`src/rtl/audio_pkg.sv`:
```
// ---------------------------------------------------------------------------
// audio_pkg
// Shared audio definitions for the PCM/I2S blocks.
//   DEFAULT_NUMBER_OF_BITS : default PCM sample width
//   WS_LEFT / WS_RIGHT     : word-select encoding (0 = left, 1 = right)
//   i2s_state_t            : IDLE/RUN encoding of the I2S master sequencer
// ---------------------------------------------------------------------------
package audio_pkg;

    localparam int DEFAULT_NUMBER_OF_BITS = 8;

    localparam logic WS_LEFT  = 1'b0;
    localparam logic WS_RIGHT = 1'b1;

    typedef enum logic [0:0] {
        ST_IDLE = 1'b0,
        ST_RUN  = 1'b1
    } i2s_state_t;

endpackage

```
`src/rtl/i2s_sck_gen.sv`:
```
// ---------------------------------------------------------------------------
// i2s_sck_gen
// Bit-clock generator for an I2S master. While enabled, divides clk so that
// sck toggles every SCK_DIV clk cycles. While disabled the divider and sck
// are held at 0, so re-enabling always starts with a full low half-period.
//   clk, reset    : system clock, synchronous active-high reset
//   enable        : run the divider
//   sck           : registered bit clock
//   shift_event   : high in the cycle whose closing edge takes sck 1->0;
//                   the consumer updates its serial outputs on that edge
// ---------------------------------------------------------------------------
module i2s_sck_gen #(
    parameter int SCK_DIV = 2
) (
    input  logic clk,
    input  logic reset,
    input  logic enable,
    output logic sck,
    output logic shift_event
);

    localparam int DIV_W = (SCK_DIV > 1) ? $clog2(SCK_DIV) : 1;
    localparam logic [DIV_W-1:0] DIV_ZERO = DIV_W'(0);
    localparam logic [DIV_W-1:0] DIV_ONE  = DIV_W'(1);
    localparam logic [DIV_W-1:0] DIV_LAST = DIV_W'(SCK_DIV - 1);

    logic [DIV_W-1:0] div_cnt_r;
    logic             sck_r;
    logic             wrap_s;

    assign wrap_s      = enable && (div_cnt_r == DIV_LAST);
    assign shift_event = wrap_s && sck_r;
    assign sck         = sck_r;

    // Divider counter and bit-clock toggle
    always_ff @(posedge clk) begin
        if (reset) begin
            div_cnt_r <= DIV_ZERO;
            sck_r     <= 1'b0;
        end else if (!enable) begin
            div_cnt_r <= DIV_ZERO;
            sck_r     <= 1'b0;
        end else if (wrap_s) begin
            div_cnt_r <= DIV_ZERO;
            sck_r     <= ~sck_r;
        end else begin
            div_cnt_r <= div_cnt_r + DIV_ONE;
        end
    end

endmodule

```
`src/rtl/pcm_to_i2s.sv`:
```
// ---------------------------------------------------------------------------
// pcm_to_i2s
// Serialises left/right PCM sample pairs into an I2S master stream.
// One pair per frame is accepted over valid/ready into a staging register
// and copied into the frame register at each frame start. A frame start
// with nothing staged sends a muted (all-zero) frame and pulses underrun.
//   clk, reset                  : system clock, synchronous active-high reset
//   sample_left/right           : two's complement PCM samples
//   sample_valid / sample_ready : producer handshake (ready = staging empty)
//   sck, ws, sd                 : I2S bit clock, word select, serial data
//   frame_start                 : one-cycle pulse on every frame load
//   underrun                    : one-cycle pulse on a muted frame start
//   underrun_count              : saturating muted-frame count, present
//                                 only when PCM_TO_I2S_UNDERRUN_COUNT_EN
//                                 is defined
// ---------------------------------------------------------------------------
module pcm_to_i2s
    import audio_pkg::*;
#(
    parameter int NUMBER_OF_BITS = DEFAULT_NUMBER_OF_BITS,
    parameter int SLOT_BITS      = 16,
    parameter int SCK_DIV        = 2
) (
    input  logic                      clk,
    input  logic                      reset,
    input  logic [NUMBER_OF_BITS-1:0] sample_left,
    input  logic [NUMBER_OF_BITS-1:0] sample_right,
    input  logic                      sample_valid,
    output logic                      sample_ready,
    output logic                      sck,
    output logic                      ws,
    output logic                      sd,
    output logic                      frame_start,
    output logic                      underrun
`ifdef PCM_TO_I2S_UNDERRUN_COUNT_EN
    ,
    output logic [15:0]               underrun_count
`endif
);

    localparam int CNT_W = $clog2(2 * SLOT_BITS);
    localparam logic [CNT_W-1:0] CNT_ZERO    = CNT_W'(0);
    localparam logic [CNT_W-1:0] CNT_ONE     = CNT_W'(1);
    localparam logic [CNT_W-1:0] CNT_LAST    = CNT_W'(2 * SLOT_BITS - 1);
    localparam logic [CNT_W-1:0] SLOT_LEN    = CNT_W'(SLOT_BITS);
    localparam logic [CNT_W-1:0] LAST_DATA_K = CNT_W'(NUMBER_OF_BITS);
    localparam logic [NUMBER_OF_BITS-1:0] SAMPLE_ZERO = {NUMBER_OF_BITS{1'b0}};
    localparam logic [NUMBER_OF_BITS-1:0] SAMPLE_ONE  = NUMBER_OF_BITS'(1);

    i2s_state_t                state_r, state_s;
    logic                      staged_full_r, staged_full_s;
    logic [NUMBER_OF_BITS-1:0] staged_left_r, staged_left_s;
    logic [NUMBER_OF_BITS-1:0] staged_right_r, staged_right_s;
    logic [NUMBER_OF_BITS-1:0] frame_left_r, frame_left_s;
    logic [NUMBER_OF_BITS-1:0] frame_right_r, frame_right_s;
    logic [CNT_W-1:0]          bit_cnt_r, bit_cnt_s;
    logic                      ws_r, ws_s;
    logic                      sd_r, sd_s;
    logic                      frame_start_r, frame_start_s;
    logic                      underrun_r, underrun_s;

    logic                      accept_s;
    logic                      sck_enable_s;
    logic                      shift_event_s;
    logic [CNT_W-1:0]          next_bit_s;
    logic [CNT_W-1:0]          slot_pos_s;
    logic                      next_ws_s;
    logic                      next_sd_s;
    logic [NUMBER_OF_BITS-1:0] chan_s;
    logic [NUMBER_OF_BITS-1:0] bit_mask_s;

    assign accept_s     = sample_valid && !staged_full_r;
    assign sck_enable_s = (state_r == ST_RUN);

    i2s_sck_gen #(
        .SCK_DIV (SCK_DIV)
    ) u_sck_gen (
        .clk         (clk),
        .reset       (reset),
        .enable      (sck_enable_s),
        .sck         (sck),
        .shift_event (shift_event_s)
    );

    // Look-ahead of ws/sd for the bit position entered on the next shift
    always_comb begin
        next_bit_s = CNT_ZERO;
        slot_pos_s = CNT_ZERO;
        next_ws_s  = WS_LEFT;
        chan_s     = frame_left_r;
        bit_mask_s = SAMPLE_ZERO;
        if (bit_cnt_r == CNT_LAST) begin
            next_bit_s = CNT_ZERO;
        end else begin
            next_bit_s = bit_cnt_r + CNT_ONE;
        end
        if (next_bit_s >= SLOT_LEN) begin
            next_ws_s  = WS_RIGHT;
            slot_pos_s = next_bit_s - SLOT_LEN;
            chan_s     = frame_right_r;
        end else begin
            next_ws_s  = WS_LEFT;
            slot_pos_s = next_bit_s;
            chan_s     = frame_left_r;
        end
        // Slot position 0 is the one-SCK WS lead; data sits at 1..NUMBER_OF_BITS
        if ((slot_pos_s != CNT_ZERO) && (slot_pos_s <= LAST_DATA_K)) begin
            bit_mask_s = SAMPLE_ONE << (LAST_DATA_K - slot_pos_s);
        end else begin
            bit_mask_s = SAMPLE_ZERO;
        end
        next_sd_s = |(chan_s & bit_mask_s);
    end

    // Sequencer next state: frame loads, bit advance, staging handshake
    always_comb begin
        state_s        = state_r;
        staged_full_s  = staged_full_r;
        staged_left_s  = staged_left_r;
        staged_right_s = staged_right_r;
        frame_left_s   = frame_left_r;
        frame_right_s  = frame_right_r;
        bit_cnt_s      = bit_cnt_r;
        ws_s           = ws_r;
        sd_s           = sd_r;
        frame_start_s  = 1'b0;
        underrun_s     = 1'b0;
        case (state_r)
            ST_IDLE: begin
                if (staged_full_r) begin
                    state_s       = ST_RUN;
                    frame_left_s  = staged_left_r;
                    frame_right_s = staged_right_r;
                    staged_full_s = 1'b0;
                    bit_cnt_s     = CNT_ZERO;
                    ws_s          = WS_LEFT;
                    sd_s          = 1'b0;
                    frame_start_s = 1'b1;
                end else begin
                    state_s = ST_IDLE;
                end
            end
            ST_RUN: begin
                if (shift_event_s) begin
                    bit_cnt_s = next_bit_s;
                    ws_s      = next_ws_s;
                    sd_s      = next_sd_s;
                    if (next_bit_s == CNT_ZERO) begin
                        frame_start_s = 1'b1;
                        if (staged_full_r) begin
                            frame_left_s  = staged_left_r;
                            frame_right_s = staged_right_r;
                            staged_full_s = 1'b0;
                        end else begin
                            frame_left_s  = SAMPLE_ZERO;
                            frame_right_s = SAMPLE_ZERO;
                            underrun_s    = 1'b1;
                        end
                    end else begin
                        frame_start_s = 1'b0;
                    end
                end else begin
                    bit_cnt_s = bit_cnt_r;
                end
            end
            default: begin
                state_s = ST_IDLE;
            end
        endcase
        // Accept only when staging is empty, so it never collides with a load
        if (accept_s) begin
            staged_full_s  = 1'b1;
            staged_left_s  = sample_left;
            staged_right_s = sample_right;
        end else begin
            staged_full_s = staged_full_s;
        end
    end

    // Sequencer and output registers
    always_ff @(posedge clk) begin
        if (reset) begin
            state_r        <= ST_IDLE;
            staged_full_r  <= 1'b0;
            staged_left_r  <= SAMPLE_ZERO;
            staged_right_r <= SAMPLE_ZERO;
            frame_left_r   <= SAMPLE_ZERO;
            frame_right_r  <= SAMPLE_ZERO;
            bit_cnt_r      <= CNT_ZERO;
            ws_r           <= WS_LEFT;
            sd_r           <= 1'b0;
            frame_start_r  <= 1'b0;
            underrun_r     <= 1'b0;
        end else begin
            state_r        <= state_s;
            staged_full_r  <= staged_full_s;
            staged_left_r  <= staged_left_s;
            staged_right_r <= staged_right_s;
            frame_left_r   <= frame_left_s;
            frame_right_r  <= frame_right_s;
            bit_cnt_r      <= bit_cnt_s;
            ws_r           <= ws_s;
            sd_r           <= sd_s;
            frame_start_r  <= frame_start_s;
            underrun_r     <= underrun_s;
        end
    end

    assign sample_ready = ~staged_full_r;
    assign ws           = ws_r;
    assign sd           = sd_r;
    assign frame_start  = frame_start_r;
    assign underrun     = underrun_r;

`ifdef PCM_TO_I2S_UNDERRUN_COUNT_EN
    logic [15:0] underrun_count_r;

    // Saturating tally of muted frames, cleared only by reset
    always_ff @(posedge clk) begin
        if (reset) begin
            underrun_count_r <= 16'h0000;
        end else if (underrun_s && (underrun_count_r != 16'hFFFF)) begin
            underrun_count_r <= underrun_count_r + 16'h0001;
        end
    end

    assign underrun_count = underrun_count_r;
`endif

endmodule
```
`config.mk`:
```
export PLATFORM = ihp-sg13g2
export DESIGN_NAME = pcm_to_i2s
export DESIGN_NICKNAME = d
export VERILOG_FILES = /design/src/rtl/audio_pkg.sv /design/src/rtl/i2s_sck_gen.sv /design/src/rtl/pcm_to_i2s.sv
export SDC_FILE = /design/constraint.sdc
export NUM_CORES = 1
export LEC_CHECK = 0
export BUFFER_PORTS_ARGS = -buffer_cell sg13g2_buf_2
export CAP_MARGIN = 20
export CORE_ASPECT_RATIO = 1.5
export CORE_MARGIN = 17
export CORE_UTILIZATION = 55
export CTS_BUF_LIST = sg13g2_buf_16
export DETAILED_ROUTE_END_ITERATION = 8
export GPL_TIMING_DRIVEN = 1
export PLACE_DENSITY = 0.78
export SYNTH_ARGS = -nofsm -noshare
export SYNTH_HDL_FRONTEND = slang
export SYNTH_SLANG_ARGS = --single-unit
```
`constraint.sdc`:
```
create_clock -name clk -period 1.47 [get_ports clk]
set_clock_uncertainty 0.1 [all_clocks]
set_input_delay 0.147 -clock clk [delete_from_list [all_inputs] [get_ports clk]]
set_output_delay 0.147 -clock clk [all_outputs]
set_load 0.03 [all_outputs]
```
Word-level counts from Yosys, hierarchy flattened

Index checks and enable logic that the tools add are counted.
W data, S select, Z words.

Equality and inequality tests: 6
Shift-type cells: 1
Bitwise operators: 6
Magnitude comparators: 2
Reductions and logical operators: 14
Multiplexer cells: 33
Add/subtract/negate cells: 4

Operators with widths:

| kind                  | number |
|---|---|
| $mux W8               | 10 |
| $pmux W8 S2           | 2 |
| $mux W5               | 4 |
| $mux W1               | 12 |
| $pmux W5 S2           | 1 |
| $and A8 B8 Y8         | 1 |
| $pmux W1 S2           | 4 |
| $reduce_or A8 Y1      | 1 |
| $shl A1 B5 Y8 const A | 1 |
| $ne A3 B1 Y1 const B  | 2 |
| $add A5 B1 Y5 const B | 1 |
| $eq A5 B5 Y1 const B  | 1 |
| $ge A5 B5 Y1 const B  | 1 |
| $le A5 B4 Y1 const B  | 1 |
| $logic_not A5 Y1      | 1 |
| $not A1 Y1            | 5 |
| $reduce_bool A5 Y1    | 1 |
| $sub A4 B5 Y5 const A | 1 |
| $sub A5 B5 Y5 const B | 1 |
| $logic_and A1 B1 Y1   | 4 |
| $ne A2 B1 Y1 const B  | 2 |
| $reduce_and A2 Y1     | 2 |
| $reduce_or A4 Y1      | 1 |
| $reduce_and A3 Y1     | 1 |
| other kinds (5)       | 5 |

Register bits after elaboration: 45
Bits of input ports: 19
Output and inout bits: 6

Logic depth before layout (Yosys ltp)

Gate-level depths: netlist of the first run.

Depth in word-level cells: 11
Gate-level depth with buffers: 8
Depth with buffers taken out: 4

By module

Synthesis of the first run repeated with hierarchy kept, for this count alone.

Cells, all modules: 236
Area total of the unflattened synthesis: 3853.7 µm²

By module, submodules not included:

| module      | cells each | area each (µm²) | times used |
|---|---|---|---|
| pcm_to_i2s  | 228        | 3697.7          | 1 |
| i2s_sck_gen | 8          | 156.0           | 1 |

Least setup slack after synthesis of the first run

OpenSTA, ideal clock, no wires.

Path type: flip-flop to flip-flop
From: reg u_sck_gen.sck_r, in the netlist u_sck_gen.sck
To: reg frame_left_r[4]
Buffers on the path: 3
Arrival: 0.995 ns
Library setup time: 0.126 ns
Cell stages (with the launch flop): 8
Setup slack: 0.249 ns
Clock period less this slack: 1.221 ns
Required time: 1.244 ns
Cells stage by stage: dfrbpq_1 > and3_1 > buf_8 > nand4_1 > a21o_1 > buf_4 > buf_16 > o21ai_1

Cells in the longest elaborated chain, start to end: 3

Ends and longest elaborated chain:

| item                               | line              | text |
|---|---|---|
| from (decl)                        | i2s_sck_gen.sv:28 | `logic sck_r;` |
| from (signal assigned)             | i2s_sck_gen.sv:45 | `sck_r <= ~sck_r;` |
| $logic_and A1 B1 Y1                | i2s_sck_gen.sv:32 | `assign shift_event = wrap_s && sck_r;` |
| $ne A2 B1 Y1 (no source line)      | -                 |  |
| $reduce_and A3 Y1 (no source line) | -                 |  |
| to (signal assigned)               | pcm_to_i2s.sv:199 | `frame_left_r <= frame_left_s;` |
| to (decl)                          | pcm_to_i2s.sv:54  | `logic [NUMBER_OF_BITS-1:0] frame_left_r, frame_left_s;` |

Every way passes these cells.
A chain may end at the register's enable or synchronous reset.

Worst setup path in the final report of the first run

From: reg bit_cnt_r[2]
To: reg frame_right_r[6]

Cells in the longest elaborated chain, start to end: 5
Elaborated cells between the ends (all ways): 6
Classes of those cells: add/sub (1); eq/ne (2); mux (1); reduce/logical (2)

Ends and longest elaborated chain:

| item                                                 | line                               | text |
|---|---|---|
| from (decl)                                          | pcm_to_i2s.sv:56                   | `logic [CNT_W-1:0] bit_cnt_r, bit_cnt_s;` |
| from (signal assigned)                               | pcm_to_i2s.sv:201                  | `bit_cnt_r <= bit_cnt_s;` |
| $add A5 B1 Y5 / $eq A5 B5 Y1 (equally long branches) | pcm_to_i2s.sv:95, pcm_to_i2s.sv:92 |  |
| $mux W5 *                                            | pcm_to_i2s.sv:92                   | `if (bit_cnt_r == CNT_LAST) begin` |
| $logic_not A5 Y1 *                                   | pcm_to_i2s.sv:148                  | `if (next_bit_s == CNT_ZERO) begin` |
| $ne A2 B1 Y1 (no source line) *                      | -                                  |  |
| $reduce_and A3 Y1 (no source line) *                 | -                                  |  |
| to (signal assigned)                                 | pcm_to_i2s.sv:200                  | `frame_right_r <= frame_right_s;` |
| to (decl)                                            | pcm_to_i2s.sv:55                   | `logic [NUMBER_OF_BITS-1:0] frame_right_r, frame_right_s;` |

Mark *: on every way between the ends. The rest lies on a longest branch, timed or not.

==> out/qor.csv, run 1 <==
stage;metric;value;unit
run_status;status;finished, final reports clean;
job;maximum capacitance violations;0;
grt;GRT overflow;0;
routing;via count;1605;
clocking;CTS tree;built;
grt;Metal4 Track Usage GR;0.2576;%
clocking;root buf cell;buf_16;
timing;fmax;765.6;MHz
floorplan;Tapcell Cnt;0;
critical_path;crit end category;register;
timing;Final Hold Vio Count;0;
grt;initial antenna violation count;0;
synth;post-synthesis sequential area ratio;56.41;%
place;dpl hpwl;4569;µm
place;I/O Buffers;24;
critical_path;slowest stage cell, crit path;and4_2;
floorplan;Die ar.;0.01389;mm²
routing;Post-DRT Antenna Nets;0;
layout;synth-to-layout area growth;23.88;%
pwr;pwr dens;646.3;mW/mm²
grt;first-pass GRT wire length;9554;µm
timing;post-layout minimum cycle time;1.306;ns
critical_path;Critical Path RT;1.38;ns
routing;residual DRC count;0;
synth;Synth Instances;220;
critical_path;kind of critical path;register to register;
critical_path;largest delay contributor family on the critical path;simple AND/OR/NAND/NOR gates;
routing;wire per inst;19.44;µm
clocking;clk slew on worst S/H paths;0.02;ns
clocking;CTS Sinks;44;
critical_path;Critical Path, Cell by Cell;and4_2 -> nand4_1 -> a21o_1 -> buf_4 -> o21ai_1;
synth;Warnings, synthesis;1;
timing;period utilization;88.86;%
timing;Worst Tran Pin Value;0.2878;ns
floorplan;row cnt;26;
timing;max-fanout violation count;0;
timing;relative slew slack;88.52;%
synth;Main synth FF type;dfrbpq_1;
clocking;Gates resized, CTS repair;0;
timing;setup TNS;0;ns
floorplan;Boundary Pins;25;
grt;vias in the first global route;1613;
timing;Slew Limit Fails;0;
timing;Final setup viols;0;
routing;drt total wl;5910;µm
pwr;leakage;146.1;nW
layout;NumNets Final;321;
critical_path;crit path DAT;1.22;ns
grt;global routing usage on Metal2;20.39;%
floorplan;Core Area;0.006652;mm²
clocking;clock latency on the worst-skew pair;0.16;ns
place;gpl congestion;0.4724;
clocking;clk buf depth;2;
critical_path;crit start category;register;
clocking;total CTS buffers;9;
grt;Total GRT Usage;6.473;%
grt;GR peak layer;Metal2;
timing;setup ws final;0.1638;ns
clocking;H-tree depth;3;
layout;ANT cells;0;
floorplan;chip height;136.1;µm
clocking;Hold Buf Count CTS;0;
pwr;VDD IR max;0.01624;V
hold_path;Hold WC Path Type;input pin to register;
layout;commonest cells after routing, fill and taps aside;dfrbpq_1 (44), tiehi (44), nand2_1 (36);
routing;initial drt markers;92;
synth;syn_area_per_cell;17.37;µm²
grt;largest net degree at the start of global routing;9;
critical_path;CP bufs+invs;1;
layout;fraction of layout cells with a size suffix above 1;12.17;%
clocking;Post-CTS Setup Bufs;0;
synth;Post-Syn Area;0.003821;mm²
critical_path;Worst Path Max Fanout;8;
synth;Yosys cell types;30;
timing;unrepaired setup endpoints after global routing;false;
routing;routed vias/inst;5.280;
routing;DRT Pass-1 Iters;4;
critical_path;Max stage delay on crit path;0.25;ns
place;Place WS;0.2156;ns
grt;Metal3 Usage GRT;7.441;%
synth;Yosys reg bits;44;
floorplan;overall die width;102.1;µm
floorplan;Initial Utilization;57.45;%
layout make-up:
class	count	area, µm²
Tie cell	44	319.3
Clock buffer	9	408.2
Fill cell	320	1918
Timing Repair Buffer	41	350.2
Sequential cell	44	2156
Clock inverter	4	21.77
Inverter	19	103.4
Multi-Input combinational cell	143	1375
cells by family (layout without fill, tap and decap cells):
logic type	after synthesis	in the layout	synth area share [%]
xor+xnor	3	3	1.140
other cells	1	44	0.1899
simple gates	83	83	18.47
mux	9	9	4.274
flops	44	44	56.41
compound gates	48	48	12.11
buf+inv	32	73	7.407
cells in the mapped netlist, types with 2 or more instances:
cell      count  area share [%]
a21oi_1      23             5.5
a221oi_1      4             1.5
buf_1         5            0.95
buf_2         4            0.95
buf_8         2             1.2
dfrbpq_1     44              56
inv_1        19             2.7
mux2_1        9             4.3
nand2_1      36             6.8
nand2b_1      5             1.2
nand3_1      22             5.2
nand4_1       2            0.57
nor2_1        4            0.76
nor2b_1       5             1.2
nor3_1        2            0.47
o21ai_1      19             4.5
xnor2_1       2            0.76
worst register-to-register path, stage delays in order (launching register included):
cell	delay, ns
dfrbpq_1	0.23
and4_2	0.25
nand4_1	0.12
a21o_1	0.22
buf_4	0.13
o21ai_1	0.12
metrics by stage:
| stage | power [mW] | instances | util [%] | instance area, µm² | hold slack (ns) |
|---|---|---|---|---|---|
| after floorplan | 1.777 | 263 | - | 4133 | 0.1499 |
| after global placement | 1.808 | 291 | 64.70 | 4304 | 0.1776 |
| after detailed placement | 1.811 | 291 | 64.70 | 4304 | 0.1822 |
| after CTS | 3.077 | 304 | 71.17 | 4734 | 0.05082 |
| after global routing | 3.145 | 304 | 71.17 | 4734 | 0.05868 |
| final | 3.059 | 304 | 71.17 | 4734 | 0.05902 |
path summary, 6_finish.rpt:
path | from | end | slack (ns) | cells after the start
max | bit_cnt_r[2] | frame_right_r[6] | 0.16 | 5
min | sample_left[2] | staged_left_r[2] | 0.06 | 3
max reg2reg | bit_cnt_r[2] | frame_right_r[6] | 0.16 | 5
min reg2reg | sd | sd | 0.18 | 2
layer usage:
metal	wire length, µm	part of all wire [%]
Metal5	0	0
Metal4	337	5.7
Metal3	1948	33
Metal2	3624	61
state kept, by name (all words and copies together), names as in the netlist:
register	count
u_sck_gen.div_cnt_r	1
frame_start	1
frame_right_r	8
underrun	1
sck_enable_s	1
staged_full_r	1
bit_cnt_r	5
staged_right_r	8
sd	1
frame_left_r	8
staged_left_r	8
u_sck_gen.sck	1
power by group:
| part | switching (mW) | internal (mW) |
|---|---|---|
| combinational | 0.0724 | 0.0415 |
| sequential | 0.0156 | 1.67 |
| clock | 0.361 | 0.896 |
| total | 0.449 | 2.61 |
No activity file was read; power rests on OpenSTA's default activity.
==> run 2: changes to the inputs <==
--- a/config.mk
+++ b/config.mk
@@ -7,13 +7,16 @@
 export LEC_CHECK = 0
 export BUFFER_PORTS_ARGS = -buffer_cell sg13g2_buf_2
 export CAP_MARGIN = 20
+export CELL_PAD_IN_SITES_DETAIL_PLACEMENT = 1
+export CELL_PAD_IN_SITES_GLOBAL_PLACEMENT = 1
 export CORE_ASPECT_RATIO = 1.5
 export CORE_MARGIN = 17
-export CORE_UTILIZATION = 55
+export CORE_UTILIZATION = 46
 export CTS_BUF_LIST = sg13g2_buf_16
+export CTS_CLUSTER_DIAMETER = 150
 export DETAILED_ROUTE_END_ITERATION = 8
 export GPL_TIMING_DRIVEN = 1
-export PLACE_DENSITY = 0.78
+export PLACE_DENSITY_LB_ADDON = 0.1
 export SYNTH_ARGS = -nofsm -noshare
 export SYNTH_HDL_FRONTEND = slang
 export SYNTH_SLANG_ARGS = --single-unit
==> constraint.sdc (replaced) <==
create_clock -name clk -period 1.21 [get_ports clk]
set_clock_uncertainty 0.1 [all_clocks]
set_input_delay 0.121 -clock clk [delete_from_list [all_inputs] [get_ports clk]]
set_output_delay 0.121 -clock clk [all_outputs]
set_load 0.03 [all_outputs]
==> out/qor.csv, run 2 (synthesis gave the netlist of run 1 again) <==
stage;metric;value;unit;change
timing;Final Hold Vio Count;0;;unchanged
routing;drt total wl;6458;µm;+9.3%
clocking;total CTS buffers;9;;unchanged
floorplan;Tapcell Cnt;0;;unchanged
clocking;clk buf depth;2;;unchanged
grt;vias in the first global route;1765;;+9.4%
grt;GRT overflow;0;;unchanged
grt;Total GRT Usage;6.080;%;-0.39 points
critical_path;R2R cell count;5;;unchanged
place;gpl congestion;0.4624;;-2.1%
clocking;Hold Buf Count CTS;0;;unchanged
place;Place WS;0.06632;ns;-0.1492 ns
clocking;clk slew on worst S/H paths;0.02;ns;about the same
timing;post-layout minimum cycle time;1.122;ns;-0.1847 ns
critical_path;reg2reg end;sd;;
place;dpl hpwl;5128;µm;+12%
clocking;CTS Sinks;44;;unchanged
critical_path;kind of critical path;register to register;;
routing;Post-DRT Antenna Nets;0;;unchanged
hold_path;hold path endpoint;staged_right_r[1];;
layout;Final Instance Count excl. Fillers;315;;+3.6%
floorplan;row cnt;29;;+12%
pwr;leakage;196.5;nW;+35%
grt;largest net degree at the start of global routing;9;;unchanged
clocking;root buf cell;buf_16;;
layout;final core occ;60.03;%;-11 points
critical_path;crit start category;register;;
grt;initial antenna violation count;0;;unchanged
hold_path;worst hold start;sample_right[1];;
timing;max-fanout violation count;0;;unchanged
routing;DR WL Metal3;2372;µm;+22%
hold_path;Hold Path Stages;3;;unchanged
hold_path;Hold WC Path Type;input pin to register;;
job;maximum capacitance violations;0;;unchanged
run_status;status;finished, final reports clean;;
critical_path;Critical R2R Launch;bit_cnt_r[0];;
layout;Filler cells;554;;+73%
place;I/O Buffers;24;;unchanged
timing;setup ws final;0.08844;ns;-0.07532 ns
critical_path;crit path DAT;1.05;ns;-0.17 ns
floorplan;Core Area;0.008103;mm²;+22%
layout;commonest cells after routing, fill and taps aside;tiehi (44), dfrbpq_1 (43), nand2_1 (36);;
grt;first-pass GRT wire length;10620;µm;+11%
timing;Worst Tran Pin Value;0.2153;ns;-0.07255 ns
timing;unrepaired setup endpoints after global routing;false;;
timing;Final setup viols;0;;unchanged
clocking;CTS tree;built;;
critical_path;crit end category;register;;
critical_path;reg-to-reg setup timing slack;0.09;ns;-0.08 ns
timing;period utilization;92.69;%;+3.8 points
layout;ANT cells;0;;unchanged
critical_path;largest delay contributor family on the critical path;flip-flops;;
clocking;clock latency on the worst-skew pair;0.16;ns;about the same
floorplan;Boundary Pins;25;;unchanged
clocking;H-tree depth;3;;unchanged
floorplan;Die ar.;0.01579;mm²;+14%
layout;NumNets Final;332;;+3.4%
floorplan;Initial Utilization;47.16;%;-10 points
floorplan;overall die width;108.4;µm;+6.2%
routing;residual DRC count;0;;unchanged
pwr;VDD IR max;0.01506;V;-7.2%
critical_path;CP bufs+invs;1;;unchanged
layout;fraction of layout cells with a size suffix above 1;15.24;%;+3.1 points
critical_path;Critical Path RT;1.14;ns;-0.24 ns
routing;initial drt markers;76;;-17%
routing;routed vias/inst;5.295;;+0.30%
timing;relative slew slack;91.41;%;+2.9 points
timing;Slew Limit Fails;0;;unchanged
routing;Metal4 wire length;262;µm;-22%
routing;Metal2 WL;3824;µm;+5.5%
critical_path;Max stage delay on crit path;0.21;ns;-0.04 ns
critical_path;slowest stage cell, crit path;dfrbpq_1;;
critical_path;Critical Path, Cell by Cell;and4_2 -> buf_1 -> xor2_1 -> mux2_1 -> o21ai_1;;
timing;setup TNS;0;ns;unchanged
pwr;pwr dens;768.1;mW/mm²;+19%
floorplan;chip height;145.6;µm;+7.0%
layout;synth-to-layout area growth;27.30;%;
place;DP Cell Count;301;;+3.4%
routing;via count;1668;;+3.9%
routing;wire per inst;20.50;µm;+5.5%
routing;DRT Pass-1 Iters;4;;unchanged
timing;fmax;891.6;MHz;+16%
layout;most common cell after layout, fill and taps aside;tiehi;;
critical_path;Worst Path Max Fanout;4;;-4
run 2: worst max-delay path by stage:
stage | from | to | slack (ns) | cells past startpoint
3_5_place_dp | bit_cnt_r[1] | frame_right_r[1] | 0.07 | 5
4_1_cts | bit_cnt_r[1] | frame_left_r[2] | 0.05 | 5
2_1_floorplan | sck_enable_s | frame_left_r[4] | 0.06 | 8
5_1_grt | bit_cnt_r[0] | frame_left_r[2] | 0.002 | 5
3_3_place_gp | bit_cnt_r[0] | frame_right_r[1] | 0.08 | 5
6_report | bit_cnt_r[0] | sd | 0.09 | 5
run 2: power by group:
part | switching (mW) | total (mW) | internal [mW]
Sequential | 0.0155 | 2.05 | 2.03
Clock | 0.447 | 1.54 | 1.09
Combinational | 0.0928 | 0.153 | 0.0599
run 2: final cells by class:
type	instances	area, µm²	share of cell area, %
Clock buffer	9	408.2	8.392
Clock inverter	4	21.77	0.4476
Inverter	19	103.4	2.126
Multi-Input combinational cell	143	1375	28.27
Sequential cell	44	2157	44.35
Tie cell	44	319.3	6.565
Timing Repair Buffer	52	479.0	9.847
run 2: stage by stage:
stage / instance area [µm²] / power [mW] / hold slack [ns]
final: 4864 / 3.736 / 0.02972
after global placement: 4411 / 2.207 / 0.1780
after detailed placement: 4411 / 2.212 / 0.1837
after CTS: 4841 / 3.764 / 0.01549
after global routing: 4864 / 3.850 / 0.02160
after floorplan: 4135 / 2.159 / 0.1239
run 2: repair_timing:
action / in CTS / in global routing
resized for setup: 0 / 5
setup buffers: 0 / 1
setup endpoints to repair: 0 / 25
run 2: worst register-to-register path: cells and delay by family, from the launching register on:
family	cells	stage delay [ns]
multiplexers	1	0.19
AO/OA/AOI/OAI	1	0.08
AND/OR/NAND/NOR	1	0.21
buffers and inverters	1	0.08
flip-flops	1	0.21
XOR/XNOR	1	0.12
run 2: per-layer routing:
layer / vias to the layer above / global-route usage, % / part of all wire (%)
Metal1: 917 / - / -
Metal4: 0 / 0.7339 / 4.1
Metal5: - / 0 / 0
Metal2: 725 / 17.37 / 59
Metal3: 26 / 7.709 / 37
==> run 3: changes to the inputs <==
--- a/config.mk
+++ b/config.mk
@@ -17,6 +17,7 @@
 export DETAILED_ROUTE_END_ITERATION = 8
 export GPL_TIMING_DRIVEN = 1
 export PLACE_DENSITY_LB_ADDON = 0.1
+export RECOVER_POWER = 100
 export SYNTH_ARGS = -nofsm -noshare
 export SYNTH_HDL_FRONTEND = slang
 export SYNTH_SLANG_ARGS = --single-unit
==> out/qor.csv, run 3 (synthesis gave the netlist of run 1 again) <==
stage;metric;value;unit;change
grt;GRT overflow;0;;unchanged
timing;Worst Tran Pin Value;0.2114;ns;-0.003924 ns
place;gpl congestion;0.4624;;unchanged
clocking;CTS Sinks;44;;unchanged
floorplan;overall die width;108.4;µm;unchanged
pwr;total power;3.736;mW;about the same
layout;most common cell after layout, fill and taps aside;tiehi;;
floorplan;Die ar.;0.01579;mm²;unchanged
pwr;Int Pwr;3.179;mW;about the same
hold_path;Hold WC Path Type;input pin to register;;
clocking;root buf cell;buf_16;;
pwr;Seq pwr share;54.8;%;about the same
critical_path;crit end category;register;;
timing;max-fanout violation count;0;;unchanged
layout;fraction of layout cells with a size suffix above 1;13.33;%;-1.9 points
floorplan;row cnt;29;;unchanged
clocking;Hold Buf Count CTS;0;;unchanged
layout;synth-to-layout area growth;26.88;%;
routing;via count;1657;;-0.66%
timing;Slew Limit Fails;0;;unchanged
clocking;clock latency on the worst-skew pair;0.16;ns;about the same
grt;vias in the first global route;1765;;unchanged
critical_path;Critical R2R Launch;bit_cnt_r[0];;
routing;Post-DRT Antenna Nets;0;;unchanged
layout;final core occ;59.83;%;-0.20 points
clocking;total CTS buffers;9;;unchanged
routing;routed vias/inst;5.260;;-0.66%
pwr;Sw Ratio;14.89;%;+0.035 points
critical_path;reg-to-reg setup timing slack;0.09;ns;about the same
grt;first-pass GRT wire length;10620;µm;unchanged
place;dpl hpwl;5128;µm;unchanged
floorplan;chip height;145.6;µm;unchanged
floorplan;Boundary Pins;25;;unchanged
critical_path;CP Launch Point;bit_cnt_r[0];;
timing;period utilization;92.66;%;about the same
grt;largest net degree at the start of global routing;9;;unchanged
routing;drt total wl;6447;µm;-0.17%
critical_path;Worst Path Max Fanout;4;;unchanged
timing;setup TNS;0;ns;unchanged
routing;DRT Pass-1 Iters;4;;unchanged
routing;residual DRC count;0;;unchanged
clocking;clk slew on worst S/H paths;0.02;ns;about the same
job;maximum capacitance violations;0;;unchanged
critical_path;crit start category;register;;
pwr;switching power;0.5562;mW;+0.22%
routing;wire per inst;20.47;µm;-0.17%
layout;Filler cells;553;;-0.18%
hold_path;worst hold start;sample_right[1];;
pwr;Clock power frac;41.2;%;about the same
critical_path;reg2reg end;sd;;
critical_path;R2R cell count;5;;unchanged
layout;NumNets Final;332;;unchanged
pwr;combinational power share;4.0;%;about the same
pwr;pwr dens;770.5;mW/mm²;+0.32%
critical_path;crit path DAT;1.05;ns;about the same
clocking;clk buf depth;2;;unchanged
pwr;leakage;196.6;nW;about the same
timing;Final setup viols;0;;unchanged
grt;Total GRT Usage;6.080;%;unchanged
critical_path;kind of critical path;register to register;;
timing;relative slew slack;91.57;%;+0.16 points
hold_path;Hold Path Stages;3;;unchanged
floorplan;Core Area;0.008103;mm²;unchanged
layout;commonest cells after routing, fill and taps aside;tiehi (44), dfrbpq_1 (43), nand2_1 (36);;
floorplan;Initial Utilization;47.16;%;unchanged
timing;fmax;892.0;MHz;about the same
critical_path;Critical Path RT;1.14;ns;about the same
layout;ANT cells;0;;unchanged
timing;Final Hold Vio Count;0;;unchanged
pwr;VDD IR max;0.01506;V;about the same
timing;post-layout minimum cycle time;1.121;ns;-0.0004215 ns
grt;initial antenna violation count;0;;unchanged
place;I/O Buffers;24;;unchanged
clocking;CTS tree;built;;
clocking;H-tree depth;3;;unchanged
timing;unrepaired setup endpoints after global routing;false;;
floorplan;Tapcell Cnt;0;;unchanged
run_status;status;finished, final reports clean;;
routing;initial drt markers;79;;+3.9%
hold_path;hold path endpoint;staged_right_r[1];;
==> run 3: changes by cell type in the layout (fill, tap and decap cells not counted) <==
cell	change
buf_4	-1
buf_2	-5
buf_1	+6
==> run 3: metal layers <==
metal   global-route usage (%)  vias to the layer above  wire length (µm)
Metal2                   17.37                      724              3852
Metal1                       -                      918                 -
Metal4                  0.7339                        0               208
Metal3                   7.709                       15              2386
Metal5                       0                        -                 0
==> run 3: cell type report <==
class	instances	area [µm²]	area share, %
clock buffers	9	408.2	8.421
clock inverters	4	21.77	0.4491
inverters	19	103.4	2.133
multi-input cells	143	1375	28.37
flip-flops and latches	44	2157	44.50
tie cells	44	319.3	6.587
repair buffers	52	462.7	9.543
==> run 3: how the worst max path moves through the flow <==
stage / end / slack (ns) / depth (start not counted)
2_1_floorplan: frame_left_r[4] / 0.06 / 8
3_3_place_gp: frame_right_r[1] / 0.08 / 5
3_5_place_dp: frame_right_r[1] / 0.07 / 5
4_1_cts: frame_left_r[2] / 0.05 / 5
5_1_grt: frame_left_r[2] / 0.002 / 5
6_report: sd / 0.09 / 5
==> run 3: per-stage QoR <==
stage               instance area, µm²  setup WS (ns)  hold slack, ns  cells
floorplan                         4135        0.05579          0.1239    263
global placement                  4411        0.08464          0.1780    301
detailed placement                4411        0.06632          0.1837    301
CTS                               4841        0.04601         0.01549    314
global route                      4848       0.002193         0.02160    315
finish                            4848        0.08886         0.02965    315
==> run 3: power groups by stage <==
| stage | clock (mW) | combinational [mW] | sequential, mW |
|---|---|---|---|
| floorplan | 0 | 0.0988 | 2.06 |
| global placement | 0 | 0.146 | 2.06 |
| detailed placement | 0 | 0.149 | 2.06 |
| CTS | 1.57 | 0.150 | 2.05 |
| global route | 1.63 | 0.172 | 2.05 |
| finish | 1.54 | 0.150 | 2.05 |
==> run 3: worst max-delay path: stages (launching register included) <==
cell,delay (ns)
dfrbpq_1,0.21
and4_2,0.21
buf_1,0.08
xor2_1,0.12
mux2_1,0.18
o21ai_1,0.08
==> run 3: repair_timing <==
item                                   4_1_cts  5_1_grt
setup endpoints to repair                    0       25
endpoints found under the hold margin        0        0
setup buffers                                0        1
gates resized for setup                      0        5
